[src/rtl/fpu_pkg.sv]
// Shared FP datapath constants: default field widths, bias, packed-field slices
// and the guard/round/sticky width used by the alignment logic.
package fpu_pkg;
    localparam int FP_EXP_W = 8;
    localparam int FP_MAN_W = 23;
    localparam int BIAS     = (1 << (FP_EXP_W - 1)) - 1;
    localparam int SIGN_BIT = FP_EXP_W + FP_MAN_W;
    localparam int EXP_HI   = SIGN_BIT - 1;
    localparam int EXP_LO   = FP_MAN_W;
    localparam int FRAC_HI  = FP_MAN_W - 1;
    localparam int FRAC_LO  = 0;
    localparam int GRS_W    = 3;
endpackage

[src/rtl/fadd_align_stage_if.sv]
// Operand/result bundle of the FP add alignment stage.
// Both sides are valid/ready: a transfer happens on a rising edge where valid and
// ready are both high; the sender holds its payload stable while valid & !ready.
interface fadd_align_stage_if
    import fpu_pkg::*;
#(
    parameter int EXP_W = FP_EXP_W,
    parameter int MAN_W = FP_MAN_W
);
    logic                     in_valid;
    logic                     in_ready;
    logic [EXP_W+MAN_W:0]     x;
    logic [EXP_W+MAN_W:0]     y;
    logic                     op;
    logic                     out_valid;
    logic                     out_ready;
    logic                     Sx;
    logic                     Sy;
    logic                     EOP;
    logic                     cmp;
    logic                     zero_d;
    logic                     sign_d;
    logic [EXP_W-1:0]         e_big;
    logic [MAN_W:0]           m_big;
    logic [MAN_W+GRS_W:0]     m_small;
    logic                     is_nan;
    logic                     is_inf;

    modport master (
        output in_valid, x, y, op, out_ready,
        input  in_ready, out_valid, Sx, Sy, EOP, cmp, zero_d, sign_d,
               e_big, m_big, m_small, is_nan, is_inf
    );

    modport slave (
        input  in_valid, x, y, op, out_ready,
        output in_ready, out_valid, Sx, Sy, EOP, cmp, zero_d, sign_d,
               e_big, m_big, m_small, is_nan, is_inf
    );
endinterface

[src/rtl/fpu_align_shifter.sv]
// Right shift that collapses every shifted-out bit into a sticky bit at bit 0.
// Shift amounts of W-1 or more leave only the sticky of the whole input.
module fpu_align_shifter #(
    parameter int W    = 27,
    parameter int SH_W = $clog2(W)
) (
    input  logic [W-1:0]    data,
    input  logic [SH_W-1:0] shamt,
    output logic [W-1:0]    result
);
    localparam logic [SH_W-1:0] SAT = SH_W'(W - 1);

    logic [W-1:0] shifted;
    logic [W-1:0] lost_mask;

    always_comb begin
        shifted   = data >> shamt;
        lost_mask = ~({W{1'b1}} << shamt);
        result    = shifted;
        if (shamt >= SAT) begin
            result    = '0;
            result[0] = |data;
        end else begin
            result[0] = shifted[0] | (|(data & lost_mask));
        end
    end
endmodule

[src/rtl/fadd_align_stage.sv]
// Two-stage FP add/sub front end: stage 1 unpacks, compares and swaps operands,
// stage 2 aligns the smaller significand with guard/round/sticky bits.
module fadd_align_stage
    import fpu_pkg::*;
#(
    parameter int EXP_W = FP_EXP_W,
    parameter int MAN_W = FP_MAN_W
) (
    input logic              clk,
    input logic              rst_n,
    fadd_align_stage_if.slave bus
);
    localparam int SIG_W = MAN_W + 1;
    localparam int AL_W  = SIG_W + GRS_W;
    localparam int SH_W  = $clog2(AL_W);
    localparam int S_BIT = EXP_W + MAN_W;
    localparam logic [EXP_W:0] SH_SAT = (EXP_W + 1)'(AL_W - 1);

    logic [EXP_W-1:0] ex, ey, eex, eey;
    logic [MAN_W-1:0] fx, fy;
    logic [SIG_W-1:0] mx, my;
    logic [EXP_W:0]   d, abs_d;
    logic             sy_eff, eop_c, zd, sd, cm, swp;
    logic             x_inf, x_nan, y_inf, y_nan, nan_c, inf_c;
    logic [SH_W-1:0]  shamt_c;

    // Denormals and zeros share the effective exponent 1 with no hidden bit.
    assign ex     = bus.x[S_BIT-1 -: EXP_W];
    assign ey     = bus.y[S_BIT-1 -: EXP_W];
    assign fx     = bus.x[MAN_W-1:0];
    assign fy     = bus.y[MAN_W-1:0];
    assign eex    = (ex != '0) ? ex : EXP_W'(1);
    assign eey    = (ey != '0) ? ey : EXP_W'(1);
    assign mx     = {ex != '0, fx};
    assign my     = {ey != '0, fy};
    assign sy_eff = bus.y[S_BIT] ^ bus.op;
    assign eop_c  = bus.x[S_BIT] ^ sy_eff;

    assign d       = {1'b0, eex} - {1'b0, eey};
    assign zd      = (d == '0);
    assign sd      = d[EXP_W];
    assign cm      = (mx < my);
    assign swp     = sd | (zd & cm);
    assign abs_d   = sd ? -d : d;
    assign shamt_c = (abs_d >= SH_SAT) ? SH_SAT[SH_W-1:0] : abs_d[SH_W-1:0];

    assign x_inf = (&ex) & ~(|fx);
    assign x_nan = (&ex) & (|fx);
    assign y_inf = (&ey) & ~(|fy);
    assign y_nan = (&ey) & (|fy);
    assign nan_c = x_nan | y_nan | (x_inf & y_inf & eop_c);
    assign inf_c = (x_inf | y_inf) & ~nan_c;

    logic             v1, v2, adv2, take;
    logic             s1_sx, s1_sy, s1_eop, s1_cmp, s1_zd, s1_sd, s1_nan, s1_inf;
    logic [EXP_W-1:0] s1_e_big;
    logic [SIG_W-1:0] s1_m_big, s1_m_small;
    logic [SH_W-1:0]  s1_shamt;
    logic [AL_W-1:0]  aligned;

    assign adv2          = ~v2 | bus.out_ready;
    assign bus.in_ready  = ~v1 | adv2;
    assign bus.out_valid = v2;
    assign take          = bus.in_valid & bus.in_ready;

    always_ff @(posedge clk or negedge rst_n) begin
        if (!rst_n) begin
            v1         <= 1'b0;
            s1_sx      <= 1'b0;
            s1_sy      <= 1'b0;
            s1_eop     <= 1'b0;
            s1_cmp     <= 1'b0;
            s1_zd      <= 1'b0;
            s1_sd      <= 1'b0;
            s1_nan     <= 1'b0;
            s1_inf     <= 1'b0;
            s1_e_big   <= '0;
            s1_m_big   <= '0;
            s1_m_small <= '0;
            s1_shamt   <= '0;
        end else begin
            if (bus.in_ready) v1 <= bus.in_valid;
            if (take) begin
                s1_sx      <= bus.x[S_BIT];
                s1_sy      <= sy_eff;
                s1_eop     <= eop_c;
                s1_cmp     <= cm;
                s1_zd      <= zd;
                s1_sd      <= sd;
                s1_nan     <= nan_c;
                s1_inf     <= inf_c;
                s1_e_big   <= swp ? eey : eex;
                s1_m_big   <= swp ? my : mx;
                s1_m_small <= swp ? mx : my;
                s1_shamt   <= shamt_c;
            end
        end
    end

    fpu_align_shifter #(.W(AL_W), .SH_W(SH_W)) u_shift (
        .data   ({s1_m_small, {GRS_W{1'b0}}}),
        .shamt  (s1_shamt),
        .result (aligned)
    );

    always_ff @(posedge clk or negedge rst_n) begin
        if (!rst_n) begin
            v2          <= 1'b0;
            bus.Sx      <= 1'b0;
            bus.Sy      <= 1'b0;
            bus.EOP     <= 1'b0;
            bus.cmp     <= 1'b0;
            bus.zero_d  <= 1'b0;
            bus.sign_d  <= 1'b0;
            bus.is_nan  <= 1'b0;
            bus.is_inf  <= 1'b0;
            bus.e_big   <= '0;
            bus.m_big   <= '0;
            bus.m_small <= '0;
        end else begin
            if (adv2) v2 <= v1;
            if (v1 && adv2) begin
                bus.Sx      <= s1_sx;
                bus.Sy      <= s1_sy;
                bus.EOP     <= s1_eop;
                bus.cmp     <= s1_cmp;
                bus.zero_d  <= s1_zd;
                bus.sign_d  <= s1_sd;
                bus.is_nan  <= s1_nan;
                bus.is_inf  <= s1_inf;
                bus.e_big   <= s1_e_big;
                bus.m_big   <= s1_m_big;
                bus.m_small <= aligned;
            end
        end
    end
endmodule

[src/flat_wrapper.sv]
// flat-port wrapper written by rule: the top's interface ports become plain ports
module fadd_align_stage_flat import fpu_pkg::*;
#(
    parameter int EXP_W = FP_EXP_W,
    parameter int MAN_W = FP_MAN_W
)
  (clk, rst_n, bus_in_valid, bus_x, bus_y, bus_op, bus_out_ready, bus_in_ready, bus_out_valid, bus_Sx, bus_Sy, bus_EOP, bus_cmp, bus_zero_d, bus_sign_d, bus_e_big, bus_m_big, bus_m_small, bus_is_nan, bus_is_inf);
  fadd_align_stage_if #(.EXP_W(EXP_W), .MAN_W(MAN_W)) bus_i ();
  input logic clk;
  input logic rst_n;
  input wire logic [$bits(bus_i.in_valid)-1:0] bus_in_valid;
  input wire logic [$bits(bus_i.x)-1:0] bus_x;
  input wire logic [$bits(bus_i.y)-1:0] bus_y;
  input wire logic [$bits(bus_i.op)-1:0] bus_op;
  input wire logic [$bits(bus_i.out_ready)-1:0] bus_out_ready;
  output wire logic [$bits(bus_i.in_ready)-1:0] bus_in_ready;
  output wire logic [$bits(bus_i.out_valid)-1:0] bus_out_valid;
  output wire logic [$bits(bus_i.Sx)-1:0] bus_Sx;
  output wire logic [$bits(bus_i.Sy)-1:0] bus_Sy;
  output wire logic [$bits(bus_i.EOP)-1:0] bus_EOP;
  output wire logic [$bits(bus_i.cmp)-1:0] bus_cmp;
  output wire logic [$bits(bus_i.zero_d)-1:0] bus_zero_d;
  output wire logic [$bits(bus_i.sign_d)-1:0] bus_sign_d;
  output wire logic [$bits(bus_i.e_big)-1:0] bus_e_big;
  output wire logic [$bits(bus_i.m_big)-1:0] bus_m_big;
  output wire logic [$bits(bus_i.m_small)-1:0] bus_m_small;
  output wire logic [$bits(bus_i.is_nan)-1:0] bus_is_nan;
  output wire logic [$bits(bus_i.is_inf)-1:0] bus_is_inf;
  assign bus_i.in_valid = bus_in_valid;
  assign bus_i.x = bus_x;
  assign bus_i.y = bus_y;
  assign bus_i.op = bus_op;
  assign bus_i.out_ready = bus_out_ready;
  assign bus_in_ready = bus_i.in_ready;
  assign bus_out_valid = bus_i.out_valid;
  assign bus_Sx = bus_i.Sx;
  assign bus_Sy = bus_i.Sy;
  assign bus_EOP = bus_i.EOP;
  assign bus_cmp = bus_i.cmp;
  assign bus_zero_d = bus_i.zero_d;
  assign bus_sign_d = bus_i.sign_d;
  assign bus_e_big = bus_i.e_big;
  assign bus_m_big = bus_i.m_big;
  assign bus_m_small = bus_i.m_small;
  assign bus_is_nan = bus_i.is_nan;
  assign bus_is_inf = bus_i.is_inf;
  fadd_align_stage #(.EXP_W(EXP_W), .MAN_W(MAN_W)) u_core (.clk(clk), .rst_n(rst_n), .bus(bus_i));
endmodule
[config.mk]
export PLATFORM = ihp-sg13g2
export DESIGN_NAME = fadd_align_stage_flat
export DESIGN_NICKNAME = d
export VERILOG_FILES = /design/src/rtl/fpu_pkg.sv /design/src/rtl/fadd_align_stage_if.sv /design/src/rtl/fpu_align_shifter.sv /design/src/rtl/fadd_align_stage.sv /design/src/flat_wrapper.sv
export SDC_FILE = /design/constraint.sdc
export NUM_CORES = 1
export LEC_CHECK = 0
export BUFFER_PORTS_ARGS = -buffer_cell sg13g2_buf_2
export CAP_MARGIN = 20
export CORE_MARGIN = 20
export CORE_UTILIZATION = 61
export CTS_BUF_LIST = sg13g2_buf_2 sg13g2_buf_4 sg13g2_buf_8
export CTS_CLUSTER_SIZE = 7
export DETAILED_ROUTE_END_ITERATION = 7
export PLACE_DENSITY = 0.85
export SLEW_MARGIN = 10
export SYNTH_ARGS = -nofsm -noshare
export SYNTH_HDL_FRONTEND = slang
export SYNTH_HIERARCHICAL = 1
export SYNTH_SLANG_ARGS = --single-unit
[constraint.sdc]
create_clock -name clk -period 2.2 [get_ports clk]
set_input_delay 0.44 -clock clk [delete_from_list [all_inputs] [get_ports clk]]
set_output_delay 0.44 -clock clk [all_outputs]
set_load 0.05 [all_outputs]
==> impl_metrics.json, run 1 <==
{
  "rsz0062_at_grt": "false",
  "synth_top_area_share_pct": 38.1,
  "antenna_found_initial": 0,
  "status": "finished, violations left",
  "path_class": "in2reg",
  "whs_ns": 0.285,
  "final_nets": 1495,
  "post-route-min-period_ns": 2.03,
  "cap_violations": 0,
  "use_metal3_pct": 18.3,
  "io_pins": 138,
  "use_metal4_pct": 0.308,
  "busiest_layer": "Metal2",
  "synth_warnings": 5,
  "clk_latency_ns": 0.30,
  "ys.flop_type": "dfrbpq_1",
  "grt_pass1_vias": 9159,
  "final_area_mm2": 0.0205,
  "dpl_cell_area_mm2": 0.0193,
  "grt_pass1_wl_um": 61800,
  "cts_resized": 0,
  "worstPathRequired_ns": 2.37,
  "fp-row-count": 44,
  "ys_seq_elements": 138,
  "slew_viol_final": 0,
  "hp-class": "reg2reg",
  "clockBufferDepth": 3,
  "die_area_mm2": 0.0443,
  "start_util_pct": 62.6,
  "register_area_mm2": 0.00676,
  "hold_violations": 0,
  "start_kind": "primary input",
  "worstMarginPinSlew_ns": 0.321,
  "dp_hpwl_um": 31900,
  "drcViolationCount": 0,
  "ys_seq_area_share_pct": 38.1,
  "cts_setup_buffers": 0,
  "cp.arrival_ns": 2.20,
  "die_h_um": 211,
  "path_max_fanout": 8,
  "fmax_ghz": 0.494,
  "min_period_over_period_pct": 92.1,
  "hold_buffers": 0,
  "synth_area_leaders": "dfrbpq_1 (38%), mux2_1 (9.7%), o21ai_1 (6.9%), a21oi_2 (4.1%), a22oi_1 (4.0%)",
  "grt.overflow.total": 0,
  "layout_commonest_cell": "buf_1",
  "drive_gt1_share_pct": 20.2,
  "multi_input_area_mm2": 0.00902,
  "cts-root-buf": "buf_8",
  "port_buffers": 137,
  "drtAntennaViolNets": 0,
  "clock_skew_ns": 0.00800,
  "drt_iter0_drc": 695,
  "numClockSinks": 138,
  "track_usage_pct": 11.8,
  "synthCells": 1131,
  "cts.htree.levels": 5,
  "ir_drop_v": 0.00768,
  "cts_buffers": 49,
  "drv_fanout": 1,
  "taps": 0,
  "yosys.cell_types.count": 40,
  "syn2layout_area_growth_pct": 15.7,
  "grt_max_degree": 17,
  "core_area_mm2": 0.0283,
  "setup_viol": 0,
  "violations": "fanout limit",
  "avgSynthCellArea_um2": 15.7,
  "vias": 9426,
  "power_density_mw_per_mm2": 421,
  "relSlewSlack_pct": 87.2,
  "yosysTopAreaCell": "dfrbpq_1",
  "wl_per_cell_um": 27.9,
  "die_w_um": 211,
  "cts.clk_slew.worst_paths_ns": 0.03,
  "fillers": 1295,
  "num_antenna_cells": 0,
  "synth_area_mm2": 0.0178,
  "via_per_inst": 6.57,
  "crit_path_end_kind": "flip-flop",
  "final_cell_mix": "buf_1 (163), buf_2 (149), dfrbpq_1 (138), o21ai_1 (135), mux2_1 (95)",
  "metal2_usage_pct": 30.0,
  "firstDrtPassIters": 5,
  "tns_ns": 0,
  "routabilityCongestion": 0.547,
  "tritoncts": "done",
  "p_leak_nw": 638,
  "drt_wl_total_um": 40000
}
==> cell families (layout without fill, tap and decap cells) <==
kind of cell	after synthesis	in the layout	share of synthesized area, %
compound gates	329	329	19.8
xor+xnor	22	22	1.80
buf+inv	188	479	11.1
flops	138	138	38.1
mux	107	107	11.8
other cells	1	13	0.0409
simple gates	346	346	17.5
==> layer usage <==
layer	share of wire [%]	vias up	wire (µm)
Metal5	0.070	-	28
Metal4	6.2	6	2490
Metal3	43	444	17100
Metal2	51	4332	20400
Metal1	-	4644	-
==> final cells by class <==
cell class | instances | area share, %
timing repair buffer | 335 | 14.6
sequential | 138 | 32.9
clock buffer | 49 | 5.63
tie | 13 | 0.459
multi-input combinational | 804 | 43.9
inverter | 85 | 2.28
clock inverter | 10 | 0.265
==> flip-flops by register name (all words and copies together), names as in the netlist, 5 cells and up <==
signal and count:
u_core/bus.m_small 27, u_core/bus.m_big 24, u_core/s1_m_big 24, u_core/s1_m_small 24, u_core/bus.e_big 8, u_core/s1_e_big 8
u_core/s1_shamt 5
==> Yosys cell counts (17+ instances only) <==
| cell | number |
|---|---|
| dfrbpq_1 | 138 |
| and2_1 | 48 |
| buf_8 | 18 |
| mux2_1 | 95 |
| nor2b_1 | 21 |
| nand2_1 | 68 |
| nor3_1 | 20 |
| a22oi_1 | 65 |
| buf_1 | 44 |
| nand2b_1 | 33 |
| buf_4 | 17 |
| a21oi_1 | 50 |
| a21oi_2 | 50 |
| nor2_1 | 68 |
| o21ai_1 | 135 |
| inv_1 | 84 |
==> report_power, final <==
part | internal (W) | total (W) | switching (W)
registers | 0.00390 | 0.00408 | 0.000177
logic | 0.000828 | 0.00210 | 0.00127
clock network | 0.00164 | 0.00247 | 0.000828
==> worst paths after layout <==
kind / startpoint / endpoint / slack (ns) / cells after the start
setup / recovery: bus_x[25] / u_core/s1_m_small[3] / 0.17 / 13
hold reg to reg: u_core/bus.m_big[5] / u_core/bus.m_big[5] / 0.28 / 2
max in group asynchronous: rst_n / u_core/s1_m_small[23] / 1.15 / 4
setup reg to reg: u_core/s1_shamt[1] / u_core/bus.m_small[0] / 0.47 / 8
hold / removal: u_core/bus.m_big[5] / u_core/bus.m_big[5] / 0.28 / 2
min in group asynchronous: rst_n / u_core/s1_m_small[10] / 0.58 / 2
==> critical path, stage by stage <==
cell and delay [ns]:
buf_2 0.10, nor3_2 0.06, a221oi_1 0.18, buf_1 0.13
nand2_1 0.06, a221oi_1 0.24, or2_1 0.26, buf_4 0.20
buf_8 0.10, buf_8 0.07, buf_1 0.15, o21ai_1 0.12
a22oi_1 0.09
==> metrics by stage <==
| stage | worst slack [ns] | util, % | std cells | total power [W] |
|---|---|---|---|---|
| after floorplan | 0.162 | - | 1143 | 0.00555 |
| after global placement | 0.0118 | 68.2 | 1373 | 0.00610 |
| after detailed placement | -0.0951 | 68.2 | 1375 | 0.00616 |
| after CTS | 0.227 | 72.5 | 1434 | 0.00864 |
| after global routing | 0.0668 | 72.5 | 1434 | 0.00896 |
| final | 0.174 | 72.5 | 1434 | 0.00864 |
(Power assumes the default switching activity.)
==> run 2: changes to the inputs <==
- BUFFER_PORTS_ARGS: -buffer_cell sg13g2_buf_2 -> -buffer_cell sg13g2_buf_4
==> impl_metrics.json, run 2 (synthesis gave the netlist of run 1 again) <==
{
  "multi_input_area_mm2": 0.00902,
  "status": "finished, violations left",
  "hp-class": "reg2reg",
  "finish.utilization_pct": 74.1,
  "relSlewSlack_pct": 85.8,
  "routabilityCongestion": 0.539,
  "crit_path_end_kind": "flip-flop",
  "cp-startpoint": "bus_x[29]",
  "largest_reg_flops": 27,
  "worstMarginPinSlew_ns": 0.356,
  "tritoncts": "done",
  "cts.htree.levels": 5,
  "r2r_end": "u_core/bus.m_small[0]",
  "r2r_slack_ns": 0.41,
  "fillers": 1258,
  "grt_pass1_wl_um": 62200,
  "drive_gt1_share_pct": 20.5,
  "numClockSinks": 138,
  "firstDrtPassIters": 5,
  "track_usage_pct": 12.0,
  "die_area_mm2": 0.0443,
  "cts.clk_slew.worst_paths_ns": 0.02,
  "vias": 9410,
  "min_period_over_period_pct": 92.7,
  "via_per_inst": 6.70,
  "cp_cell_sequence": "buf_4, nor2b_1, o21ai_1, nand2_1, a221oi_1, buf_1, nor2_1, buf_4, buf_1, and2_1, a21oi_2, a22oi_1",
  "syn2layout_area_growth_pct": 18.2,
  "grt_max_degree": 17,
  "dp_hpwl_um": 31600,
  "hold_violations": 0,
  "drtAntennaViolNets": 0,
  "worstPathRequired_ns": 2.37,
  "min_to": "u_core/s1_eop",
  "port_buffers": 137,
  "die_w_um": 211,
  "worst_r2r_path_depth": 8,
  "drt_iter0_drc": 731,
  "taps": 0,
  "slew_viol_final": 0,
  "p_leak_nw": 628,
  "setup_ws_ns": 0.161,
  "setup_viol": 0,
  "pre_cts_ws_ns": -0.235,
  "reg2reg_from": "u_core/s1_shamt[1]",
  "clk_latency_ns": 0.30,
  "die_h_um": 211,
  "grt_pass1_vias": 9101,
  "cts_buffers": 49,
  "grt.overflow.total": 0,
  "drt_wl_total_um": 40400,
  "final_cell_mix": "buf_4 (144), dfrbpq_1 (138), o21ai_1 (135), buf_1 (134), mux2_1 (95)",
  "cp.arrival_ns": 2.20,
  "clockBufferDepth": 3,
  "routed.top_layer": "Metal5",
  "io_pins": 138,
  "whs_ns": 0.286,
  "fmax_ghz": 0.490,
  "wl_metal4_um": 2670,
  "violations": "fanout limit",
  "rsz0062_at_grt": "false",
  "register_area_mm2": 0.00676,
  "drcViolationCount": 0,
  "worst_path_largest_cell_delay_ns": 0.27,
  "final_nets": 1465,
  "path_class": "in2reg",
  "clock_skew_ns": 0.0106,
  "min_path_cells": 2,
  "cts-root-buf": "buf_8",
  "post-route-min-period_ns": 2.04,
  "wl_per_cell_um": 28.8,
  "largest_register": "u_core/bus.m_small",
  "path_max_fanout": 8,
  "start_util_pct": 62.6,
  "fp-row-count": 44,
  "start_kind": "primary input",
  "drv_fanout": 1,
  "cap_violations": 0,
  "antenna_found_initial": 0,
  "wl_metal2_um": 20300,
  "core_area_mm2": 0.0283,
  "wl_metal3_um": 17300,
  "tns_ns": 0,
  "power_density_mw_per_mm2": 417,
  "layout_commonest_cell": "buf_4",
  "num_antenna_cells": 0,
  "crit_slowest_cell": "nor2_1",
  "ir_drop_v": 0.00620,
  "min_from": "u_core/s1_eop"
}
run 2: cell types whose count changed in the layout (fill, tap and decap cells not counted):
cell	delta
buf_1	-29
buf_2	-131
buf_4	+135
buf_8	-5
run 2: what timing repair did:
item                       CTS  global route
setup endpoints to repair    0             8
gates resized for setup      0             1
hold buffers                 0             0
hold endpoints to repair     0             0
setup buffers                0             3
run 2: power by group:
part | total, W | internal (W) | switching [W]
Clock | 0.00246 | 0.00164 | 0.000821
Combinational | 0.00220 | 0.000923 | 0.00127
Sequential | 0.00409 | 0.00390 | 0.000192
Total | 0.00875 | 0.00646 | 0.00229
run 2: area by class of cell:
type                            count  area share (%)
Tie cell                           13           0.450
Clock buffer                       49            5.51
Timing Repair Buffer              305            16.4
Inverter                           85            2.23
Clock inverter                     10           0.259
Multi-Input combinational cell    804            43.0
Sequential cell                   138            32.2
run 2: layer usage:
layer | track usage (%) | vias up
Metal5 | 0 | -
Metal4 | 0.726 | 9
Metal3 | 18.3 | 461
Metal2 | 30.3 | 4351
Metal1 | - | 4589
run 2: through the flow:
stage / instance area, µm² / instances / total power, W
floorplan: 17800 / 1143 / 0.00555
global placement: 19700 / 1341 / 0.00620
detailed placement: 19700 / 1342 / 0.00627
CTS: 21000 / 1401 / 0.00874
global route: 21000 / 1404 / 0.00908
finish: 21000 / 1404 / 0.00875
run 2: worst max path at each step:
stage                                  endpoint  depth (start not counted)
after floorplan              u_core/s1_m_big[2]                         15
after global placement       u_core/s1_m_big[6]                         12
after detailed placement     u_core/s1_m_big[8]                         13
after CTS                 u_core/s1_m_small[15]                         13
after global routing       u_core/s1_m_small[3]                         12
final                      u_core/s1_m_small[3]                         12
run 2: critical path: cells and delay by family:
family                 cells  cell delay, ns
and+or+nand+nor            4            0.73
buffers and inverters      4            0.61
AOI/OAI and AO/OA          4            0.43
==> run 3: changes to the inputs <==
- CORE_UTILIZATION: 61 -> 60
- CTS_BUF_LIST: sg13g2_buf_2 sg13g2_buf_4 sg13g2_buf_8 -> not set
- PLACE_DENSITY: 0.85 -> 0.83
==> impl_metrics.json, run 3 (synthesis gave the netlist of run 1 again) <==
{
  "track_usage_pct": 11.9,
  "multi_input_area_mm2": 0.00902,
  "via_per_inst": 6.76,
  "start_util_pct": 62.1,
  "cp.arrival_ns": 2.14,
  "path_max_fanout": 8,
  "dp_hpwl_um": 31600,
  "taps": 0,
  "syn2layout_area_growth_pct": 21.0,
  "cts_buffers": 49,
  "hp-class": "in2reg",
  "hold_buffers": 0,
  "die_w_um": 212,
  "fmax_ghz": 0.525,
  "whs_ns": 0.241,
  "ir_drop_v": 0.00649,
  "crit_path_end_kind": "flip-flop",
  "post-route-min-period_ns": 1.91,
  "antenna_found_initial": 0,
  "clockBufferDepth": 3,
  "largest_register": "u_core/bus.m_small",
  "fp-row-count": 44,
  "num_antenna_cells": 0,
  "drive_gt1_share_pct": 20.9,
  "drt_iter0_drc": 870,
  "relSlewSlack_pct": 85.1,
  "final_nets": 1471,
  "hold_violations": 0,
  "core_area_mm2": 0.0286,
  "tns_ns": 0,
  "largest_reg_flops": 27,
  "cts_resized": 0,
  "cts-root-buf": "buf_8",
  "fillers": 1242,
  "grt_pass1_vias": 9140,
  "min_period_over_period_pct": 86.6,
  "drv_fanout": 1,
  "worstMarginPinSlew_ns": 0.374,
  "cts.clk_slew.worst_paths_ns": 0.02,
  "worstPathRequired_ns": 2.43,
  "grt_max_degree": 17,
  "path_class": "in2reg",
  "grt.overflow.total": 0,
  "drtAntennaViolNets": 0,
  "worst_r2r_path_depth": 10,
  "slew_viol_final": 0,
  "tritoncts": "done",
  "cts_setup_buffers": 0,
  "r2r_end": "u_core/bus.m_small[3]",
  "violations": "fanout limit",
  "die_h_um": 212,
  "register_area_mm2": 0.00676,
  "reg2reg_from": "u_core/s1_shamt[1]",
  "cap_violations": 0,
  "dp.cells": 1351,
  "die_area_mm2": 0.0449,
  "finish.utilization_pct": 75.2,
  "final_cell_mix": "buf_4 (140), dfrbpq_1 (138), o21ai_1 (135), buf_1 (133), mux2_1 (95)",
  "final_area_mm2": 0.0215,
  "cts.htree.levels": 5,
  "crit_end": "u_core/s1_m_big[2]",
  "vias": 9533,
  "final_cells": 1410,
  "drt_wl_total_um": 40300,
  "io_pins": 138,
  "layout_commonest_cell": "buf_4",
  "numClockSinks": 138,
  "routabilityCongestion": 0.551,
  "cp-startpoint": "bus_x[27]",
  "grt_pass1_wl_um": 62500,
  "clk_latency_ns": 0.37,
  "setup_viol": 0,
  "drcViolationCount": 0,
  "firstDrtPassIters": 5,
  "rsz0062_at_grt": "false",
  "status": "finished, violations left",
  "clock_skew_ns": 0.00674,
  "start_kind": "primary input",
  "wl_per_cell_um": 28.6,
  "dpl_cell_area_mm2": 0.0199,
  "p_leak_nw": 626,
  "port_buffers": 137,
  "r2r_slack_ns": 0.42,
  "power_density_mw_per_mm2": 437
}
run 3: power breakdown:
group	total (W)	internal, W	switching, W
logic	0.00220	0.000932	0.00127
registers	0.00408	0.00390	0.000186
clock network	0.00309	0.00217	0.000923
run 3: how the worst min path moves through the flow:
stage	startpoint	end	slack [ns]	cells after the start
floorplan	u_core/s1_eop	u_core/s1_eop	0.26	2
global placement	u_core/s1_eop	u_core/s1_eop	0.27	2
detailed placement	u_core/s1_eop	u_core/s1_eop	0.28	2
CTS	bus_in_valid	u_core/v1	0.22	2
global route	bus_in_valid	u_core/v1	0.21	2
finish	bus_in_valid	u_core/v1	0.24	2
run 3: metal layers:
| layer | share of wire [%] | vias to the layer above | GRT usage (%) | routed length (µm) |
|---|---|---|---|---|
| Metal1 | - | 4603 | - | - |
| Metal2 | 51 | 4468 | 31.1 | 20800 |
| Metal3 | 42 | 451 | 17.8 | 16900 |
| Metal4 | 6.3 | 11 | 0.414 | 2550 |
| Metal5 | 0.16 | - | 0 | 66 |
run 3: cell type report:
| type | count | area share [%] |
|---|---|---|
| Inverter | 85 | 2.18 |
| Clock inverter | 10 | 0.253 |
| Clock buffer | 49 | 7.00 |
| Timing Repair Buffer | 311 | 16.7 |
| Tie cell | 13 | 0.439 |
| Multi-Input combinational cell | 804 | 42.0 |
| Sequential cell | 138 | 31.5 |
run 3: metrics by stage:
step	setup slack, ns	power (W)
2_1_floorplan	0.162	0.00555
5_1_grt	0.158	0.00972
3_3_place_gp	0.0688	0.00622
6_report	0.294	0.00938
4_1_cts	0.349	0.00938
3_5_place_dp	-0.0409	0.00628
run 3: critical path, cell delays in order:
cell      delay (ns)
buf_4           0.08
nor4_2          0.17
a221oi_1        0.15
a221oi_1        0.24
nor3_2          0.11
nor2_2          0.06
a221oi_1        0.08
buf_2           0.12
nor4_2          0.18
buf_8           0.14
buf_1           0.15
o21ai_1         0.11
a22oi_1         0.10
